This run uses the ASAP7 PDK with modified .lib files. The gates' delay, capacitance and power values were changed, so the results differ from those of the original ASAP7. The other PDK files (.lef, .gds, wire RC) are unchanged.

--- src/rtl/chess_pkg.sv ---
// Shared board encoding, square addressing, FSM states and button priority
// for the move input controller.
package chess_pkg;

   localparam int         PIECE_W   = 4;
   localparam logic [3:0] EMPTY     = 4'd0;
   localparam int         COLOR_BIT = 3;

   localparam int SQ_W    = 6;
   localparam int ROW_MSB = 5;
   localparam int ROW_LSB = 3;
   localparam int COL_MSB = 2;
   localparam int COL_LSB = 0;

   typedef enum logic [1:0] {IDLE, SELECTED, COMMIT} fsm_state_t;

   // Button vector index doubles as priority rank: lower index wins.
   localparam int NUM_BTN    = 5;
   localparam int IDX_CENTER = 0;
   localparam int IDX_UP     = 1;
   localparam int IDX_DOWN   = 2;
   localparam int IDX_LEFT   = 3;
   localparam int IDX_RIGHT  = 4;

   typedef enum logic [2:0] {
      ACT_NONE, ACT_CENTER, ACT_UP, ACT_DOWN, ACT_LEFT, ACT_RIGHT
   } action_t;

   function automatic action_t pick_action(input logic [NUM_BTN-1:0] p);
      if (p[IDX_CENTER]) return ACT_CENTER;
      if (p[IDX_UP])     return ACT_UP;
      if (p[IDX_DOWN])   return ACT_DOWN;
      if (p[IDX_LEFT])   return ACT_LEFT;
      if (p[IDX_RIGHT])  return ACT_RIGHT;
      return ACT_NONE;
   endfunction

endpackage

--- src/rtl/move_input_controller_if.sv ---
// Move request handshake from the input controller to the board-update logic.
interface move_input_controller_if;
   import chess_pkg::*;

   logic [SQ_W-1:0] MOVE_FROM;
   logic [SQ_W-1:0] MOVE_TO;
   logic            MOVE_VALID;
   logic            MOVE_READY;

   modport master (output MOVE_FROM, output MOVE_TO, output MOVE_VALID, input MOVE_READY);
   modport slave  (input MOVE_FROM, input MOVE_TO, input MOVE_VALID, output MOVE_READY);
endinterface

--- src/rtl/button_debounce.sv ---
// Synchronizer + stability debounce + rising-edge press pulse for one button.
// Optional auto-repeat while held is built only when HOLD_REPEAT_EN is defined.
module button_debounce #(
   parameter int DEBOUNCE_CYCLES = 250000,
   parameter int REPEAT_CYCLES   = 12500000
) (
   input  logic clk,
   input  logic rst_n,
   input  logic btn,
   output logic press,
   output logic rpt
);
   localparam int            CW      = $clog2(DEBOUNCE_CYCLES);
   localparam logic [CW-1:0] CNT_MAX = CW'(DEBOUNCE_CYCLES - 1);

   logic [1:0]    sync;
   logic [CW-1:0] cnt;
   logic          level, level_d;

   always_ff @(posedge clk or negedge rst_n) begin
      if (!rst_n) begin
         sync    <= '0;
         cnt     <= '0;
         level   <= 1'b0;
         level_d <= 1'b0;
      end else begin
         sync    <= {sync[0], btn};
         level_d <= level;
         if (sync[1] == level) begin
            cnt <= '0;
         end else if (cnt == CNT_MAX) begin
            cnt   <= '0;
            level <= sync[1];
         end else begin
            cnt <= cnt + 1'b1;
         end
      end
   end

   assign press = level & ~level_d;

`ifdef HOLD_REPEAT_EN
   localparam int            RW      = $clog2(REPEAT_CYCLES);
   localparam logic [RW-1:0] RPT_MAX = RW'(REPEAT_CYCLES - 1);

   logic [RW-1:0] rcnt;

   // Counter restarts on each emitted step so repeats land every REPEAT_CYCLES.
   always_ff @(posedge clk or negedge rst_n) begin
      if (!rst_n)                     rcnt <= '0;
      else if (!level || press || rpt) rcnt <= '0;
      else                             rcnt <= rcnt + 1'b1;
   end

   assign rpt = level && !press && (rcnt == RPT_MAX);
`else
   assign rpt = 1'b0;
`endif

endmodule

--- src/rtl/move_input_controller.sv ---
// Turns five push-buttons into cursor/selection state and a from/to move request.
// Define HOLD_REPEAT_EN to enable auto-repeat on held direction buttons.
module move_input_controller
   import chess_pkg::*;
#(
   parameter int              DEBOUNCE_CYCLES = 250000,
   parameter logic [SQ_W-1:0] CURSOR_INIT     = 6'd12,
   parameter int              REPEAT_CYCLES   = 12500000
) (
   input  logic             CLK,
   input  logic             RESET,
   input  logic             BTN_UP,
   input  logic             BTN_DOWN,
   input  logic             BTN_LEFT,
   input  logic             BTN_RIGHT,
   input  logic             BTN_CENTER,
   input  logic [255:0]     BOARD,
   input  logic             TURN,
   output logic [SQ_W-1:0]  CURSOR_ADDR,
   output logic [SQ_W-1:0]  SELECT_ADDR,
   output logic             SELECT_EN,
   move_input_controller_if.master mv
);
   localparam logic [NUM_BTN-1:0] RPT_MASK = ~(NUM_BTN'(1) << IDX_CENTER);

   logic [NUM_BTN-1:0] btn_raw, press, rpt, pulse;
   assign btn_raw = {BTN_RIGHT, BTN_LEFT, BTN_DOWN, BTN_UP, BTN_CENTER};

   for (genvar i = 0; i < NUM_BTN; i++) begin : g_btn
      button_debounce #(
         .DEBOUNCE_CYCLES (DEBOUNCE_CYCLES),
         .REPEAT_CYCLES   (REPEAT_CYCLES)
      ) u_db (
         .clk   (CLK),
         .rst_n (RESET),
         .btn   (btn_raw[i]),
         .press (press[i]),
         .rpt   (rpt[i])
      );
   end

   assign pulse = press | (rpt & RPT_MASK);

   action_t              act;
   fsm_state_t           state;
   logic [PIECE_W-1:0]   cur_piece;
   logic                 own;
   logic [2:0]           row, col;

   assign act       = pick_action(pulse);
   assign cur_piece = BOARD[{CURSOR_ADDR, 2'b00} +: PIECE_W];
   assign own       = (cur_piece != EMPTY) && (cur_piece[COLOR_BIT] == TURN);
   assign row       = CURSOR_ADDR[ROW_MSB:ROW_LSB];
   assign col       = CURSOR_ADDR[COL_MSB:COL_LSB];

   always_ff @(posedge CLK or negedge RESET) begin
      if (!RESET) begin
         CURSOR_ADDR   <= CURSOR_INIT;
         SELECT_ADDR   <= '0;
         SELECT_EN     <= 1'b0;
         mv.MOVE_FROM  <= '0;
         mv.MOVE_TO    <= '0;
         mv.MOVE_VALID <= 1'b0;
         state         <= IDLE;
      end else begin
         // 3-bit row/col fields wrap naturally at the board edge.
         if (state != COMMIT) begin
            case (act)
               ACT_UP:    CURSOR_ADDR <= {row + 3'd1, col};
               ACT_DOWN:  CURSOR_ADDR <= {row - 3'd1, col};
               ACT_RIGHT: CURSOR_ADDR <= {row, col + 3'd1};
               ACT_LEFT:  CURSOR_ADDR <= {row, col - 3'd1};
               default: ;
            endcase
         end
         case (state)
            IDLE: begin
               if (act == ACT_CENTER && own) begin
                  SELECT_ADDR <= CURSOR_ADDR;
                  SELECT_EN   <= 1'b1;
                  state       <= SELECTED;
               end
            end
            SELECTED: begin
               if (act == ACT_CENTER) begin
                  if (CURSOR_ADDR == SELECT_ADDR) begin
                     SELECT_EN <= 1'b0;
                     state     <= IDLE;
                  end else if (own) begin
                     SELECT_ADDR <= CURSOR_ADDR;
                  end else begin
                     mv.MOVE_FROM  <= SELECT_ADDR;
                     mv.MOVE_TO    <= CURSOR_ADDR;
                     mv.MOVE_VALID <= 1'b1;
                     state         <= COMMIT;
                  end
               end
            end
            COMMIT: begin
               if (mv.MOVE_READY) begin
                  mv.MOVE_VALID <= 1'b0;
                  SELECT_EN     <= 1'b0;
                  state         <= IDLE;
               end
            end
            default: state <= IDLE;
         endcase
      end
   end

endmodule
--- src/flat_wrapper.sv ---
// flat-port wrapper written by rule: the top's interface ports become plain ports
module move_input_controller_flat import chess_pkg::*;
#(
   parameter int              DEBOUNCE_CYCLES = 250000,
   parameter logic [SQ_W-1:0] CURSOR_INIT     = 6'd12,
   parameter int              REPEAT_CYCLES   = 12500000
)
  (CLK, RESET, BTN_UP, BTN_DOWN, BTN_LEFT, BTN_RIGHT, BTN_CENTER, BOARD, TURN, CURSOR_ADDR, SELECT_ADDR, SELECT_EN, mv_MOVE_FROM, mv_MOVE_TO, mv_MOVE_VALID, mv_MOVE_READY);
  move_input_controller_if mv_i ();
  input  logic CLK;
  input  logic RESET;
  input  logic BTN_UP;
  input  logic BTN_DOWN;
  input  logic BTN_LEFT;
  input  logic BTN_RIGHT;
  input  logic BTN_CENTER;
  input  logic [255:0] BOARD;
  input  logic TURN;
  output logic [SQ_W-1:0] CURSOR_ADDR;
  output logic [SQ_W-1:0] SELECT_ADDR;
  output logic SELECT_EN;
  output wire logic [$bits(mv_i.MOVE_FROM)-1:0] mv_MOVE_FROM;
  output wire logic [$bits(mv_i.MOVE_TO)-1:0] mv_MOVE_TO;
  output wire logic [$bits(mv_i.MOVE_VALID)-1:0] mv_MOVE_VALID;
  input wire logic [$bits(mv_i.MOVE_READY)-1:0] mv_MOVE_READY;
  assign mv_MOVE_FROM = mv_i.MOVE_FROM;
  assign mv_MOVE_TO = mv_i.MOVE_TO;
  assign mv_MOVE_VALID = mv_i.MOVE_VALID;
  assign mv_i.MOVE_READY = mv_MOVE_READY;
  move_input_controller #(.DEBOUNCE_CYCLES(DEBOUNCE_CYCLES), .CURSOR_INIT(CURSOR_INIT), .REPEAT_CYCLES(REPEAT_CYCLES)) u_core (.CLK(CLK), .RESET(RESET), .BTN_UP(BTN_UP), .BTN_DOWN(BTN_DOWN), .BTN_LEFT(BTN_LEFT), .BTN_RIGHT(BTN_RIGHT), .BTN_CENTER(BTN_CENTER), .BOARD(BOARD), .TURN(TURN), .CURSOR_ADDR(CURSOR_ADDR), .SELECT_ADDR(SELECT_ADDR), .SELECT_EN(SELECT_EN), .mv(mv_i));
endmodule
--- config.mk ---
export PLATFORM = asap7
export DESIGN_NAME = move_input_controller_flat
export DESIGN_NICKNAME = d
export VERILOG_FILES = /design/src/rtl/chess_pkg.sv /design/src/rtl/move_input_controller_if.sv /design/src/rtl/button_debounce.sv /design/src/rtl/move_input_controller.sv /design/src/flat_wrapper.sv
export SDC_FILE = /design/constraint.sdc
export NUM_CORES = 1
export LEC_CHECK = 0
export BUFFER_PORTS_ARGS = -buffer_cell BUFx2_ASAP7_75t_R
export CAP_MARGIN = 20
export CORE_MARGIN = 1.5
export CORE_UTILIZATION = 55
export CORNER = TC
export CTS_CLUSTER_SIZE = 14
export DETAILED_ROUTE_END_ITERATION = 10
export PLACE_DENSITY = 0.93
export SLEW_MARGIN = 20
export SYNTH_ARGS = -nofsm -noshare
export SYNTH_HDL_FRONTEND = slang
export SYNTH_HIERARCHICAL = 1
export SYNTH_MINIMUM_KEEP_SIZE = 0
export SYNTH_SLANG_ARGS = --single-unit
export TC_NLDM_LIB_FILES = /design/modified/asap7sc7p5t_AO_RVT_TT_nldm_211120.lib /design/modified/asap7sc7p5t_INVBUF_RVT_TT_nldm_220122.lib /design/modified/asap7sc7p5t_OA_RVT_TT_nldm_211120.lib /design/modified/asap7sc7p5t_SIMPLE_RVT_TT_nldm_211120.lib /design/modified/asap7sc7p5t_SEQ_RVT_TT_nldm_220123.lib
--- constraint.sdc ---
# times in ps, capacitances in fF
create_clock -name CLK -period 620 [get_ports CLK]
set_clock_uncertainty 15 [all_clocks]
set_input_delay 93 -clock CLK [delete_from_list [all_inputs] [get_ports CLK]]
set_output_delay 93 -clock CLK [all_outputs]
set_load 5 [all_outputs]
--- asap7_excerpts/config.mk ---
# Some lines of asap7/config.mk
# The design's config.mk overrides what is set with ?=.
export DONT_USE_CELLS          = *x1p*_ASAP7* *xp*_ASAP7*
export DONT_USE_CELLS          += SDF* ICG*
export PLACE_DENSITY ?= 0.60
export MIN_ROUTING_LAYER       ?= M2
export MIN_CLK_ROUTING_LAYER   ?= M4
export MAX_ROUTING_LAYER       ?= M7
--- asap7_excerpts/tech.lef ---
# Some lines of asap7/lef/asap7_tech_1x_201209.lef
LAYER M2
  TYPE ROUTING ;
  DIRECTION HORIZONTAL ;
  WIDTH 0.018 ;
  PITCH 0.045 0.036 ;
END M2
LAYER M3
  TYPE ROUTING ;
  DIRECTION VERTICAL ;
  PITCH 0.036 ;
  WIDTH 0.018 ;
END M3
LAYER M4
  TYPE ROUTING ;
  DIRECTION HORIZONTAL ;
  PITCH 0.048 ;
  WIDTH 0.024 ;
END M4
LAYER M5
  TYPE ROUTING ;
  DIRECTION VERTICAL ;
  PITCH 0.048 ;
  WIDTH 0.024 ;
END M5
LAYER M6
  TYPE ROUTING ;
  DIRECTION HORIZONTAL ;
  PITCH 0.064 ;
  WIDTH 0.032 ;
END M6
LAYER M7
  TYPE ROUTING ;
  DIRECTION VERTICAL ;
  PITCH 0.064 ;
  WIDTH 0.032 ;
  TYPE ROUTING ;
  DIRECTION VERTICAL ;
END M7
# Some lines of asap7/lef/asap7sc7p5t_28_R_1x_220121a.lef
SITE asap7sc7p5t
  CLASS CORE ;
  SIZE 0.054 BY 0.270 ;
END asap7sc7p5t
--- asap7_excerpts/setRC.tcl ---
# Some lines of asap7/setRC.tcl
# Resistance in kohm and capacitance in fF, per um of wire. Final timing uses extracted values instead.
set_layer_rc -layer M2 -resistance 4.62311E-02 -capacitance 1.84542E-01
set_layer_rc -layer M3 -resistance 3.63251E-02 -capacitance 1.53955E-01
set_layer_rc -layer M4 -resistance 2.03083E-02 -capacitance 1.89434E-01
set_layer_rc -layer M5 -resistance 1.93005E-02 -capacitance 1.71593E-01
set_layer_rc -layer M6 -resistance 1.18619E-02 -capacitance 1.76146E-01
set_layer_rc -layer M7 -resistance 1.25311E-02 -capacitance 1.47030E-01
set_wire_rc -signal -resistance 3.23151E-02 -capacitance 1.73323E-01
set_wire_rc -clock -resistance 5.13971E-02 -capacitance 1.44549E-01
--- asap7_excerpts/modified/cells.lib ---
/* modified .lib (not the original values) */
/* Excerpt of the modified library that the flow read. Cells: for some kinds of gate, the type with
   the most instances after synthesis. Some cells of the worst setup path after layout are included.
   Delay tables are given for some arcs of that path, cut to the rows and columns near its slews and
   loads. The other tables are samples, cut to their first index points. Units and nominal
   conditions, the same in each file, are given once. Everything else is left out. */
/* /design/modified/asap7sc7p5t_AO_RVT_TT_nldm_211120.lib (modified) */
library (asap7sc7p5t_AO_RVT_TT_nldm_211120) {
  delay_model : table_lookup;
  capacitive_load_unit (1,ff);
  leakage_power_unit : "1pW";
  time_unit : "1ps";
  voltage_unit : "1V";
  nom_voltage : 0.7;
  lu_table_template (delay_template_7x7_x1) {
    variable_1 : input_net_transition;
    variable_2 : total_output_net_capacitance;
  }
  cell (AO211x2_ASAP7_75t_R) {
    area : 0.23328;
    pin (Y) {
      direction : output;
      function : "(A1 * A2) + (B) + (C)";
      timing () {
        related_pin : "A2";
        timing_sense : positive_unate;
        timing_type : combinational;
        cell_fall (delay_template_7x7_x1) {
          index_1 ("20, 40");
          index_2 ("2.88, 5.76, 11.52");
          values ( \
            "30.5819, 36.2565, 46.2289", \
            "34.1636, 39.8104, 49.8534" \
          );
        }
      }
    }
    pin (A1) {
      direction : input;
      capacitance : 0.995117;
      rise_capacitance : 0.978698;
      fall_capacitance : 0.995117;
    }
    pin (A2) {
      direction : input;
      capacitance : 0.937629;
      rise_capacitance : 0.929272;
      fall_capacitance : 0.937629;
    }
    pin (B) {
      direction : input;
      capacitance : 0.902147;
      rise_capacitance : 0.88708;
      fall_capacitance : 0.902147;
    }
    pin (C) {
      direction : input;
      capacitance : 0.945856;
      rise_capacitance : 0.945856;
      fall_capacitance : 0.943851;
    }
  }
  cell (AO33x2_ASAP7_75t_R) {
    area : 0.1458;
    leakage_power () {
      value : 220.69;
    }
    pin (Y) {
      direction : output;
      function : "(A1 * A2 * A3) + (B1 * B2 * B3)";
    }
    pin (A1) {
      direction : input;
      capacitance : 0.541956;
      rise_capacitance : 0.53659;
      fall_capacitance : 0.541956;
    }
    pin (A2) {
      direction : input;
      capacitance : 0.471863;
      rise_capacitance : 0.471863;
      fall_capacitance : 0.468632;
    }
    pin (A3) {
      direction : input;
      capacitance : 0.508382;
      rise_capacitance : 0.508382;
      fall_capacitance : 0.504614;
    }
    pin (B1) {
      direction : input;
      capacitance : 0.577991;
      rise_capacitance : 0.577585;
      fall_capacitance : 0.577991;
    }
    pin (B2) {
      direction : input;
      capacitance : 0.514677;
      rise_capacitance : 0.514677;
      fall_capacitance : 0.506886;
    }
    pin (B3) {
      direction : input;
      capacitance : 0.537937;
      rise_capacitance : 0.537937;
      fall_capacitance : 0.529396;
    }
  }
}
/* /design/modified/asap7sc7p5t_INVBUF_RVT_TT_nldm_220122.lib (modified) */
library (asap7sc7p5t_INVBUF_RVT_TT_nldm_211120) {
  lu_table_template (delay_template_7x7_x1) {
    variable_1 : input_net_transition;
    variable_2 : total_output_net_capacitance;
  }
  cell (BUFx2_ASAP7_75t_R) {
    area : 0.0729;
    leakage_power () {
      value : 180.082;
    }
    pin (Y) {
      direction : output;
      function : "A";
    }
    pin (A) {
      direction : input;
      capacitance : 0.512908;
      rise_capacitance : 0.512908;
      fall_capacitance : 0.512861;
    }
  }
  cell (BUFx6f_ASAP7_75t_R) {
    area : 0.1458;
    pin (Y) {
      direction : output;
      function : "A";
      timing () {
        related_pin : "A";
        timing_sense : positive_unate;
        timing_type : combinational;
        cell_rise (delay_template_7x7_x1) {
          index_1 ("20, 40, 80, 160");
          index_2 ("46.08, 92.16, 184.32");
          values ( \
            "74.6335, 120.846, 213.273", \
            "82.4004, 128.706, 221.14", \
            "92.9539, 139.176, 231.502", \
            "107.013, 153.315, 246.322" \
          );
        }
      }
    }
    pin (A) {
      direction : input;
      capacitance : 1.15476;
      rise_capacitance : 1.15362;
      fall_capacitance : 1.15476;
    }
  }
  cell (INVx1_ASAP7_75t_R) {
    area : 0.04374;
    leakage_power () {
      value : 64.9717;
    }
    pin (Y) {
      direction : output;
      function : "!A";
      timing () {
        related_pin : "A";
        timing_sense : negative_unate;
        timing_type : combinational;
        cell_rise (delay_template_7x7_x1) {
          index_1 ("5, 10, 20");
          index_2 ("0.72, 1.44, 2.88");
          values ( \
            "10.9824, 15.6476, 24.765", \
            "13.832, 18.4693, 27.5275", \
            "18.4332, 24.2771, 33.6517" \
          );
        }
      }
    }
    pin (A) {
      direction : input;
      capacitance : 0.595131;
      rise_capacitance : 0.595131;
      fall_capacitance : 0.594861;
    }
  }
}
/* /design/modified/asap7sc7p5t_OA_RVT_TT_nldm_211120.lib (modified) */
library (asap7sc7p5t_OA_RVT_TT_nldm_211120) {
  lu_table_template (delay_template_7x7_x1) {
    variable_1 : input_net_transition;
    variable_2 : total_output_net_capacitance;
  }
  cell (OA211x2_ASAP7_75t_R) {
    area : 0.11664;
    leakage_power () {
      value : 278.865;
    }
    pin (Y) {
      direction : output;
      function : "(A1 * B * C) + (A2 * B * C)";
    }
    pin (A1) {
      direction : input;
      capacitance : 0.458806;
      rise_capacitance : 0.454136;
      fall_capacitance : 0.458806;
    }
    pin (A2) {
      direction : input;
      capacitance : 0.485894;
      rise_capacitance : 0.485652;
      fall_capacitance : 0.485894;
    }
    pin (B) {
      direction : input;
      capacitance : 0.370183;
      rise_capacitance : 0.370183;
      fall_capacitance : 0.364296;
    }
    pin (C) {
      direction : input;
      capacitance : 0.380187;
      rise_capacitance : 0.380187;
      fall_capacitance : 0.372105;
    }
  }
  cell (OA21x2_ASAP7_75t_R) {
    area : 0.10206;
    pin (Y) {
      direction : output;
      function : "(A1 * B) + (A2 * B)";
      timing () {
        related_pin : "A2";
        timing_sense : positive_unate;
        timing_type : combinational;
        cell_rise (delay_template_7x7_x1) {
          index_1 ("80, 160");
          index_2 ("1.44, 2.88");
          values ( \
            "51.0298, 56.1798", \
            "63.9177, 69.3543" \
          );
        }
      }
    }
    pin (A1) {
      direction : input;
      capacitance : 0.521403;
      rise_capacitance : 0.514316;
      fall_capacitance : 0.521403;
    }
    pin (A2) {
      direction : input;
      capacitance : 0.549798;
      rise_capacitance : 0.548889;
      fall_capacitance : 0.549798;
    }
    pin (B) {
      direction : input;
      capacitance : 0.538295;
      rise_capacitance : 0.538295;
      fall_capacitance : 0.531204;
    }
  }
}
/* /design/modified/asap7sc7p5t_SIMPLE_RVT_TT_nldm_211120.lib (modified) */
library (asap7sc7p5t_SIMPLE_RVT_TT_nldm_211120) {
  lu_table_template (delay_template_7x7_x1) {
    variable_1 : input_net_transition;
    variable_2 : total_output_net_capacitance;
  }
  power_lut_template (power_template_7x7_x1) {
    variable_1 : input_transition_time;
    variable_2 : total_output_net_capacitance;
  }
  cell (AND3x1_ASAP7_75t_R) {
    area : 0.08748;
    leakage_power () {
      value : 106.806;
    }
    pin (Y) {
      direction : output;
      function : "(A * B * C)";
      timing () {
        related_pin : "A";
        timing_sense : positive_unate;
        timing_type : combinational;
        cell_rise (delay_template_7x7_x1) {
          index_1 ("5, 10");
          index_2 ("0.72, 1.44, 2.88");
          values ( \
            "21.9032, 25.6856, 32.1542", \
            "23.199, 27.0287, 33.423" \
          );
        }
      }
    }
    pin (A) {
      direction : input;
      capacitance : 0.690013;
      rise_capacitance : 0.689249;
      fall_capacitance : 0.690013;
    }
    pin (B) {
      direction : input;
      capacitance : 0.647028;
      rise_capacitance : 0.647028;
      fall_capacitance : 0.633088;
    }
    pin (C) {
      direction : input;
      capacitance : 0.646179;
      rise_capacitance : 0.646179;
      fall_capacitance : 0.630954;
    }
  }
  cell (FAx1_ASAP7_75t_R) {
    area : 0.20412;
    leakage_power () {
      value : 231.286;
    }
    pin (CON) {
      direction : output;
      function : "(!A * !B) + (!A * !CI) + (!B * !CI)";
      timing () {
        related_pin : "A";
        timing_sense : negative_unate;
        timing_type : combinational;
        cell_rise (delay_template_7x7_x1) {
          index_1 ("5, 10");
          index_2 ("0.72, 1.44");
          values ( \
            "16.3206, 21.1082", \
            "17.6801, 22.5133" \
          );
        }
      }
    }
    pin (SN) {
      direction : output;
      function : "(A * B * !CI) + (A * !B * CI) + (!A * B * CI) + (!A * !B * !CI)";
    }
    pin (A) {
      direction : input;
      capacitance : 2.13754;
      rise_capacitance : 2.13325;
      fall_capacitance : 2.13754;
    }
    pin (B) {
      direction : input;
      capacitance : 2.33615;
      rise_capacitance : 2.33516;
      fall_capacitance : 2.33615;
    }
    pin (CI) {
      direction : input;
      capacitance : 1.74852;
      rise_capacitance : 1.74599;
      fall_capacitance : 1.74852;
    }
  }
  cell (NAND2x1_ASAP7_75t_R) {
    area : 0.08748;
    leakage_power () {
      value : 92.1479;
    }
    pin (Y) {
      direction : output;
      function : "(!A) + (!B)";
      timing () {
        related_pin : "A";
        timing_sense : negative_unate;
        timing_type : combinational;
        cell_fall (delay_template_7x7_x1) {
          index_1 ("160, 320");
          index_2 ("0.72, 1.44, 2.88");
          values ( \
            "20.0486, 26.3419, 36.1411", \
            "20.7073, 30.0198, 44.1349" \
          );
        }
      }
      internal_power () {
        related_pin : "B";
        rise_power (power_template_7x7_x1) {
          index_1 ("5, 10, 20");
          index_2 ("0.72, 1.44, 2.88");
          values ( \
            "0.122154, 0.127013, 0.130949", \
            "0.117348, 0.121155, 0.125559", \
            "0.112594, 0.115491, 0.119879" \
          );
        }
      }
    }
    pin (A) {
      direction : input;
      capacitance : 1.00999;
      rise_capacitance : 1.00999;
      fall_capacitance : 0.97305;
    }
    pin (B) {
      direction : input;
      capacitance : 1.01014;
      rise_capacitance : 1.00862;
      fall_capacitance : 1.01014;
    }
  }
  cell (NOR2x1_ASAP7_75t_R) {
    area : 0.08748;
    leakage_power () {
      value : 159.202;
    }
    pin (Y) {
      direction : output;
      function : "(!A * !B)";
    }
    pin (A) {
      direction : input;
      capacitance : 1.07146;
      rise_capacitance : 1.03121;
      fall_capacitance : 1.07146;
    }
    pin (B) {
      direction : input;
      capacitance : 1.08838;
      rise_capacitance : 1.08838;
      fall_capacitance : 1.08574;
    }
  }
  cell (NOR3x1_ASAP7_75t_R) {
    area : 0.16038;
    pin (Y) {
      direction : output;
      function : "(!A * !B * !C)";
      timing () {
        related_pin : "C";
        timing_sense : negative_unate;
        timing_type : combinational;
        cell_fall (delay_template_7x7_x1) {
          index_1 ("40, 80");
          index_2 ("0.72, 1.44");
          values ( \
            "30.684, 35.0193", \
            "41.8289, 47.7413" \
          );
        }
      }
    }
    pin (A) {
      direction : input;
      capacitance : 1.40795;
      rise_capacitance : 1.40795;
      fall_capacitance : 1.40465;
    }
    pin (B) {
      direction : input;
      capacitance : 1.36768;
      rise_capacitance : 1.31286;
      fall_capacitance : 1.36768;
    }
    pin (C) {
      direction : input;
      capacitance : 1.32166;
      rise_capacitance : 1.26105;
      fall_capacitance : 1.32166;
    }
  }
  cell (OR3x1_ASAP7_75t_R) {
    area : 0.08748;
    leakage_power () {
      value : 116.568;
    }
    pin (Y) {
      direction : output;
      function : "(A) + (B) + (C)";
      timing () {
        related_pin : "B";
        timing_sense : positive_unate;
        timing_type : combinational;
        cell_fall (delay_template_7x7_x1) {
          index_1 ("20, 40");
          index_2 ("0.72, 1.44");
          values ( \
            "28.7985, 32.1345", \
            "32.9652, 36.3418" \
          );
        }
      }
      internal_power () {
        related_pin : "C";
        rise_power (power_template_7x7_x1) {
          index_1 ("5, 10");
          index_2 ("0.72, 1.44, 2.88");
          values ( \
            "0.0985304, 0.102653, 0.10621", \
            "0.0948975, 0.0989434, 0.103145" \
          );
        }
      }
    }
    pin (A) {
      direction : input;
      capacitance : 0.721641;
      rise_capacitance : 0.721641;
      fall_capacitance : 0.719083;
    }
    pin (B) {
      direction : input;
      capacitance : 0.674736;
      rise_capacitance : 0.660926;
      fall_capacitance : 0.674736;
    }
    pin (C) {
      direction : input;
      capacitance : 0.675085;
      rise_capacitance : 0.659987;
      fall_capacitance : 0.675085;
    }
  }
  cell (TIEHIx1_ASAP7_75t_R) {
    area : 0.04374;
    leakage_power () {
      value : 1.39416;
    }
    pin (H) {
      direction : output;
      function : "1";
    }
  }
  cell (XOR2x2_ASAP7_75t_R) {
    area : 0.16038;
    leakage_power () {
      value : 519.27;
    }
    pin (Y) {
      direction : output;
      function : "(A * !B) + (!A * B)";
      timing () {
        related_pin : "A";
        timing_sense : positive_unate;
        timing_type : combinational;
        when : "!B";
        cell_rise (delay_template_7x7_x1) {
          index_1 ("5, 10, 20");
          index_2 ("1.44, 2.88");
          values ( \
            "36.0598, 42.1754", \
            "37.9482, 44.0596", \
            "41.4496, 47.5325" \
          );
        }
      }
    }
    pin (A) {
      direction : input;
      capacitance : 0.819545;
      rise_capacitance : 0.746841;
      fall_capacitance : 0.819545;
    }
    pin (B) {
      direction : input;
      capacitance : 0.865108;
      rise_capacitance : 0.865108;
      fall_capacitance : 0.85826;
    }
  }
}
/* /design/modified/asap7sc7p5t_SEQ_RVT_TT_nldm_220123.lib (modified) */
library (asap7sc7p5t_SEQ_RVT_TT_nldm_220123) {
  lu_table_template (delay_template_7x7) {
    variable_1 : input_net_transition;
    variable_2 : total_output_net_capacitance;
  }
  power_lut_template (passive_power_template_7x1) {
    variable_1 : input_transition_time;
  }
  cell (DFFASRHQNx1_ASAP7_75t_R) {
    area : 0.37908;
    leakage_power () {
      value : 577.11;
    }
    pin (QN) {
      direction : output;
      function : "IQN";
      timing () {
        related_pin : "CLK";
        timing_sense : non_unate;
        timing_type : rising_edge;
        cell_rise (delay_template_7x7) {
          index_1 ("10, 20, 40, 80");
          index_2 ("2.88, 5.76, 11.52");
          values ( \
            "74.738, 90.539, 117.731", \
            "78.5052, 94.3006, 121.516", \
            "84.7482, 100.548, 127.736", \
            "93.599, 109.399, 136.606" \
          );
        }
      }
    }
    pin (CLK) {
      direction : input;
      capacitance : 0.569366;
      rise_capacitance : 0.569366;
      fall_capacitance : 0.567148;
      internal_power () {
        when : "(!D * !RESETN * !SETN * !QN)";
        rise_power (passive_power_template_7x1) {
          index_1 ("5, 10");
          values ( \
            "0.277695, 0.274672" \
          );
        }
      }
    }
    pin (D) {
      direction : input;
      capacitance : 0.690865;
      rise_capacitance : 0.690865;
      fall_capacitance : 0.687269;
    }
    pin (RESETN) {
      direction : input;
      capacitance : 0.909942;
      rise_capacitance : 0.909942;
      fall_capacitance : 0.906909;
    }
    pin (SETN) {
      direction : input;
      capacitance : 1.32772;
      rise_capacitance : 1.32501;
      fall_capacitance : 1.32772;
    }
    ff (IQN,IQNN) {
      clear : "!SETN";
      clocked_on : "CLK";
      next_state : "!D";
      preset : "!RESETN";
    }
  }
}
Results with the modified .lib:
* Word level (Yosys, flattened, before mapping)
Cells that the tools add are included.
Operators by class: shift-type cells 1, muxes and demuxes 56, equal/unequal tests 28, bitwise gates (word level) 21, add/sub/neg operators 9, reductions and logical operators 21
Operators with widths (number):
- $shiftx A256 B9 Y4 | 1
- $mux W18 | 10
- $add A18 B1 Y18 const B | 5
- $eq A18 B18 Y1 const B | 5
- $mux W3 | 10
- $mux W6 | 4
- $pmux W6 S4 | 1
- $mux W1 | 22
- $not A1 Y1 | 16
- $reduce_and A4 Y1 | 4
- $reduce_and A5 Y1 | 3
- $pmux W6 S2 | 1
- $mux W2 | 5
- $reduce_and A2 Y1 | 5
- $ne A2 B1 Y1 const B | 4
- $ne A2 B2 Y1 const B | 4
- $reduce_bool A2 Y1 | 4
- $add A3 B1 Y3 const B | 2
- $eq A1 B1 Y1 | 6
- $eq A3 B2 Y1 const B | 2
- $eq A3 B3 Y1 const B | 2
- $eq A6 B6 Y1 | 1
- $pmux W2 S3 | 1
- $sub A3 B1 Y3 const B | 2
- other kinds (11) | 16
Word-level totals: output and inout bits 26, register bits 138

* Depth between registers and ports, before layout
word-level depth 22, depth in mapped cells 12, mapped depth without buffers 9

* Modules after synthesis
The synthesis kept the hierarchy.
By module, submodules not included:
- button_debounce | cells an instance 105, area each 17.073 µm², times used 5, sequential area each 8.340 µm²
- move_input_controller | cells an instance 516, area each 55.579 µm², times used 1, sequential area each 10.614 µm²

* Least setup slack after synthesis
No wires, ideal clock.
kind reg2reg, from register u_core.CURSOR_ADDR[0], to register u_core.SELECT_ADDR[4], clock period less this slack 505.7 ps, data arrival time 460.7 ps, slack 114.3 ps, stages on the path, launching flop included 13, path buffers 4, path through DFFASRHQNx1 BUFx6f BUFx12f BUFx3 OA211x2 OR3x1 AO33x2 OR3x1 AOI211x1 AO211x2 BUFx3 AO21x1 OA21x2
Between the ends: cells in the longest elaborated chain, start to end 6, elaborated cells on any way between the ends 10
Ends and longest elaborated chain:
- from (decl) | line move_input_controller.sv:19 | output logic [SQ_W-1:0] CURSOR_ADDR,
- from (signal assigned) | line move_input_controller.sv:69 | ACT_UP: CURSOR_ADDR <= {row + 3'd1, col};
- from (signal assigned) | line move_input_controller.sv:70 | ACT_DOWN: CURSOR_ADDR <= {row - 3'd1, col};
- from (signal assigned) | line move_input_controller.sv:71 | ACT_RIGHT: CURSOR_ADDR <= {row, col + 3'd1};
- $shiftx A256 B9 Y4 | line move_input_controller.sv:51 | assign cur_piece = BOARD[{CURSOR_ADDR, 2'b00} +: PIECE_W];
- $reduce_bool A4 Y1 or $eq A1 B1 Y1 (tied branches) | line move_input_controller.sv:52 | assign own = (cur_piece != EMPTY) && (cur_piece[COLOR_BIT] == TURN);
- $logic_and A1 B1 Y1 | line move_input_controller.sv:52
- $logic_and A1 B1 Y1 | line move_input_controller.sv:78 | if (act == ACT_CENTER && own) begin
- $ne A2 B1 Y1 (no source line)
- $reduce_and A5 Y1 (no source line) *
- to (signal assigned) | line move_input_controller.sv:59 | SELECT_ADDR <= '0;
- to (signal assigned) | line move_input_controller.sv:79 | SELECT_ADDR <= CURSOR_ADDR;
- to (signal assigned) | line move_input_controller.sv:90 | SELECT_ADDR <= CURSOR_ADDR;
- to (decl) | line move_input_controller.sv:20 | output logic [SQ_W-1:0] SELECT_ADDR,
Every way passes the cells marked *; elsewhere a longest branch is shown, timed or not. A chain may end at the register's enable or synchronous reset.

* Worst setup path after layout
from register u_core.CURSOR_ADDR[0], to register u_core/mv.MOVE_TO[0] (netlist name)
Between the ends: cells in the longest elaborated chain, start to end 5, elaborated cells on any way between the ends 8
Ends and longest elaborated chain (line):
- $shiftx A256 B9 Y4 | move_input_controller.sv:51
- $reduce_bool A4 Y1 or $eq A1 B1 Y1 (tied branches) | move_input_controller.sv:52
- $logic_and A1 B1 Y1 | move_input_controller.sv:52
- $not A1 Y1 (no source line)
- $reduce_and A4 Y1 (no source line)
Parallel ways exist; a longest one is shown, timed or not.

* The excerpt's cells in the synthesized netlist
Cells by type:
- OR3x1 | number 148, area of all instances 12.947 µm²
- DFFASRHQNx1 | number 138, area of all instances 52.313 µm²
- NAND2x1 | number 119, area of all instances 10.410 µm²
- INVx1 | number 101, area of all instances 4.418 µm²
- AND3x1 | number 65, area of all instances 5.686 µm²
- OA211x2 | number 59, area of all instances 6.882 µm²
- OA21x2 | number 32, area of all instances 3.266 µm²
- BUFx2 | number 29, area of all instances 2.114 µm²
- AO33x2 | number 26, area of all instances 3.791 µm²
- BUFx6f | number 23, area of all instances 3.353 µm²
- XOR2x2 | number 21, area of all instances 3.368 µm²
- NOR2x1 | number 18, area of all instances 1.575 µm²
- NOR3x1 | number 7, area of all instances 1.123 µm²
- TIEHIx1 | number 6, area of all instances 0.262 µm²
- AO211x2 | number 1, area of all instances 0.233 µm²
- FAx1 | number 1, area of all instances 0.204 µm²
- types not in the excerpt (27) | number 247, area of all instances 29.000 µm²
- total | number 1041, area of all instances 140.945 µm²

* Slew, load and delay along the final worst setup path
Loads are pin plus wire capacitance. Wire resistance can move a delay away from a plain table lookup.
Start of the path: kind reg2reg, clock arrival at the launching flip-flop 137.0 ps
Arc by arc:
- DFFASRHQNx1 | timing arc CLK -> QN, edge in and out rise -> rise, wire delay to the input 0.0 ps, input slew 25.9 ps, fanout 3, load capacitance 4.31 fF, cell delay 88.0 ps, output arrival 225.0 ps
- BUFx6f | timing arc A -> Y, edge in and out rise -> rise, wire delay to the input 0.3 ps, input slew 59.4 ps, fanout 65, load capacitance 60.44 fF, cell delay 82.0 ps, output arrival 307.3 ps
- NAND2x1 | timing arc A -> Y, edge in and out rise -> fall, wire delay to the input 23.8 ps, input slew 174.8 ps, fanout 1, load capacitance 0.75 fF, cell delay 20.4 ps, output arrival 351.5 ps
- OA211x2 | timing arc B -> Y, edge in and out fall -> fall, wire delay to the input 0.1 ps, input slew 26.9 ps, fanout 1, load capacitance 0.75 fF, cell delay 55.6 ps, output arrival 407.2 ps
- OR3x1 | timing arc B -> Y, edge in and out fall -> fall, wire delay to the input 0.1 ps, input slew 20.4 ps, fanout 1, load capacitance 0.65 fF, cell delay 28.6 ps, output arrival 435.8 ps
- AO33x2 | timing arc A3 -> Y, edge in and out fall -> fall, wire delay to the input 0.1 ps, input slew 12.9 ps, fanout 1, load capacitance 1.05 fF, cell delay 42.6 ps, output arrival 478.4 ps
- AOI221x1 | timing arc C -> Y, edge in and out fall -> rise, wire delay to the input 0.1 ps, input slew 13.7 ps, fanout 2, load capacitance 2.26 fF, cell delay 23.7 ps, output arrival 502.2 ps
- NOR3x1 | timing arc C -> Y, edge in and out rise -> fall, wire delay to the input 0.3 ps, input slew 45.4 ps, fanout 1, load capacitance 1.15 fF, cell delay 34.9 ps, output arrival 537.4 ps
- AO211x2 | timing arc A2 -> Y, edge in and out fall -> fall, wire delay to the input 0.1 ps, input slew 33.6 ps, fanout 10, load capacitance 10.98 fF, cell delay 44.9 ps, output arrival 582.4 ps
- NOR2x2 | timing arc A -> Y, edge in and out fall -> rise, wire delay to the input 4.6 ps, input slew 48.8 ps, fanout 14, load capacitance 10.02 fF, cell delay 50.6 ps, output arrival 637.6 ps
- OA21x2 | timing arc A2 -> Y, edge in and out rise -> rise, wire delay to the input 0.5 ps, input slew 91.3 ps, fanout 1, load capacitance 0.83 fF, cell delay 50.6 ps, output arrival 688.7 ps
End of the path: data arrival time 688.7 ps, data required time 711.9 ps, slack 23.1 ps

Results with the modified .lib:
==> results.md <==
* Reg2Reg Depth at 10
* TNS Setup at 0 ps
* Routability cong. at 0.568
* Critical path endpoint category: flop
* CTS tree: done
* Later-pin clock latency in the skew report at 137 ps
* Hold Vio Cnt, Final at 0
* Routed WL at 3.67 mm
* Worst slew pin tran at 194 ps
* Clock Pin Slew Worst Setup and Hold Paths at 26 ps
* CTS root buffer: BUFx4
* PD cells at 5240 mW/mm2
* Internal at 0.471 mW
* GRT M2 Usage at 26.9%
* Switch Pwr at 0.428 mW
* Min-delay worst type: in -> reg
* First-pass GRT wire length at 5.53 mm
* DRC viols at 0
* Wire per inst at 2.34 um
* Via/cell ratio at 7.63
* Hold_ws at 16.5 ps
* Die height at 19.0 um
* Hold Path Origin: mv_MOVE_READY
* DP HPWL at 2.89 mm
* Post_cts resized at 0
* Antenna-violating nets left at 0
* Setup bufs post-CTS at 0
* Layer with the highest usage: M2
* Area Overhead vs Synth at 21.7%
* RR Endpoint: u_core/mv.MOVE_TO[0]$_DFFE_PN0P_
* Diode count at 0
* M3 global-route usage at 22.6%
* Worst setup SP type: flop
* Core area at 250 um2
* Drt first pass iters at 4
* Sequential Power Share at 21.6%
* Outcome: complete, no violations
* Switching Fraction at 47.6%
* Die width at 19.0 um
* M4 Usage GRT at 4.42%
* Req. time, crit path at 712 ps
* Die area at 361 um2
* Worst hold endpoint: u_core/state[1]$_DFFE_PN0P_
* RSZ-0062 raised after global routing: false
* Maximum vdd drop at 4630 uV
* Total GRT Usage at 11.6%
* Largest net degree at the start of global routing at 83
* Hold path cells at 4
* Min Clock Period, post-route at 597 ps
* Final setup viols at 0
* Grt ovf at 0
* Leakage power at 185 nW
* Max-capacitance violation count at 0
* Comb pwr share at 54.0%
* Final worst path period share at 96.3%
* Starting Density at 56.3%
* Rows at 58
* Max transition margin at 39.4%
* Final Net Count at 1705
* TritonCTS Buffers at 17
* Port bufs at 290
* Final Max Slew Viols at 0
* Post-Synthesis Cells at 1040
* Max clock buf depth at 2
* Synthesized area per cell at 0.135 um2
* Vias post-DR at 12000
* Vias in the first global route at 10500
* Max Clk Rate at 1680 MHz
* R2R setup slack at 23 ps
* CP Class: reg -> reg
* Clk sinks at 138
* R2R Path Start: u_core/CURSOR_ADDR[0]$_DFFE_PN0P_
* Crit Path Max Fanout at 65
* Netlist Area Pre-Place at 141 um2
* H-Tree Depth at 4
* Syn. warnings at 38
* Critical path arrival at 689 ps
* Num ports at 291
* Share of cells above drive strength 1 at 41.1%
* Clock power share at 24.4%
* Initial DRC count at 390
cell usage in the layout (no fill, tap or decap), types with 40 or more instances in the layout:
cell         count
BUFx2          308
AND3x1          65
OA211x2         59
OR3x1          148
NAND2x1        119
INVx1          102
OAI21x1         40
AND2x2          40
TIEHIx1        138
DFFASRHQNx1    138
critical path, cell delays in order (launching register included):
cell and delay [ps]:
DFFASRHQNx1 88, BUFx6f 82, NAND2x1 20, OA211x2 56
OR3x1 29, AO33x2 43, AOI221x1 24, NOR3x1 35
AO211x2 45, NOR2x2 51, OA21x2 51
layer usage:
metal / wire (um) / vias to the layer above
M5: 173 / 0
M7: 0 / -
M4: 552 / 144
M3: 1720 / 1187
M6: 0 / 0
M2: 1230 / 6312
M1: - / 4311
layout make-up:
cell class              count  area (um2)
clock buffers              19        4.24
clock inverters            12        1.02
fillers                  1151        78.9
inverters                 104        4.61
multi-input cells         710        74.6
flip-flops and latches    138        52.3
well taps                 116        3.38
tie cells                 142        6.21
repair buffers            326        25.1
metrics by stage:
step	instance area (um2)	worst slack [ps]	power [mW]	utilization (%)	cells
floorplan	147	114	0.602	-	1171
detailed placement	164	42.6	0.678	65.5	1515
finish	171	23.1	0.899	68.5	1567
CTS	170	37.6	0.894	68.1	1563
global route	171	12.4	0.927	68.5	1567
global placement	164	58.7	0.674	65.5	1515
registers in the layout, summed over array words and instances (netlist names):
signal and cells:
u_core/g_btn.u_db/sync 10, u_core/mv.MOVE_VALID 1, u_core/mv.MOVE_TO 6, u_core/state 2
u_core/g_btn.u_db/level_d 5, u_core/CURSOR_ADDR 6, u_core/SELECT_ADDR 6, u_core/g_btn.u_db/level 5
u_core/g_btn.u_db/cnt 90, u_core/mv.MOVE_FROM 6, u_core/SELECT_EN 1
power by group through the flow:
stage | Sequential (mW) | Combinational (mW) | Clock [mW]
2_1_floorplan | 0.188 | 0.415 | 0
3_3_place_gp | 0.199 | 0.474 | 0
3_5_place_dp | 0.200 | 0.478 | 0
4_1_cts | 0.194 | 0.480 | 0.219
5_1_grt | 0.195 | 0.504 | 0.228
6_report | 0.194 | 0.485 | 0.219
repair_timing:
item / in CTS / in global routing
setup endpoints to repair: 0 / 0
hold endpoints to repair: 84 / 8
hold buffers: 17 / 2
how the worst max path moves through the flow:
stage,startpoint,endpoint,slack (ps),cells after the start
5_1_grt,u_core/CURSOR_ADDR[0]$_DFFE_PN0P_,u_core/mv.MOVE_TO[0]$_DFFE_PN0P_,12,10
4_1_cts,u_core/CURSOR_ADDR[0]$_DFFE_PN0P_,u_core/mv.MOVE_TO[2]$_DFFE_PN0P_,38,10
3_5_place_dp,u_core/CURSOR_ADDR[0]$_DFFE_PN0P_,u_core/mv.MOVE_TO[2]$_DFFE_PN0P_,43,10
3_3_place_gp,u_core/CURSOR_ADDR[0]$_DFFE_PN0P_,u_core/mv.MOVE_TO[1]$_DFFE_PN0P_,59,10
2_1_floorplan,u_core/CURSOR_ADDR[0]$_DFFE_PN0P_,u_core/SELECT_ADDR[4]$_DFFE_PN0P_,114,12
6_report,u_core/CURSOR_ADDR[0]$_DFFE_PN0P_,u_core/mv.MOVE_TO[0]$_DFFE_PN0P_,23,10
(Power assumes the default switching activity.)
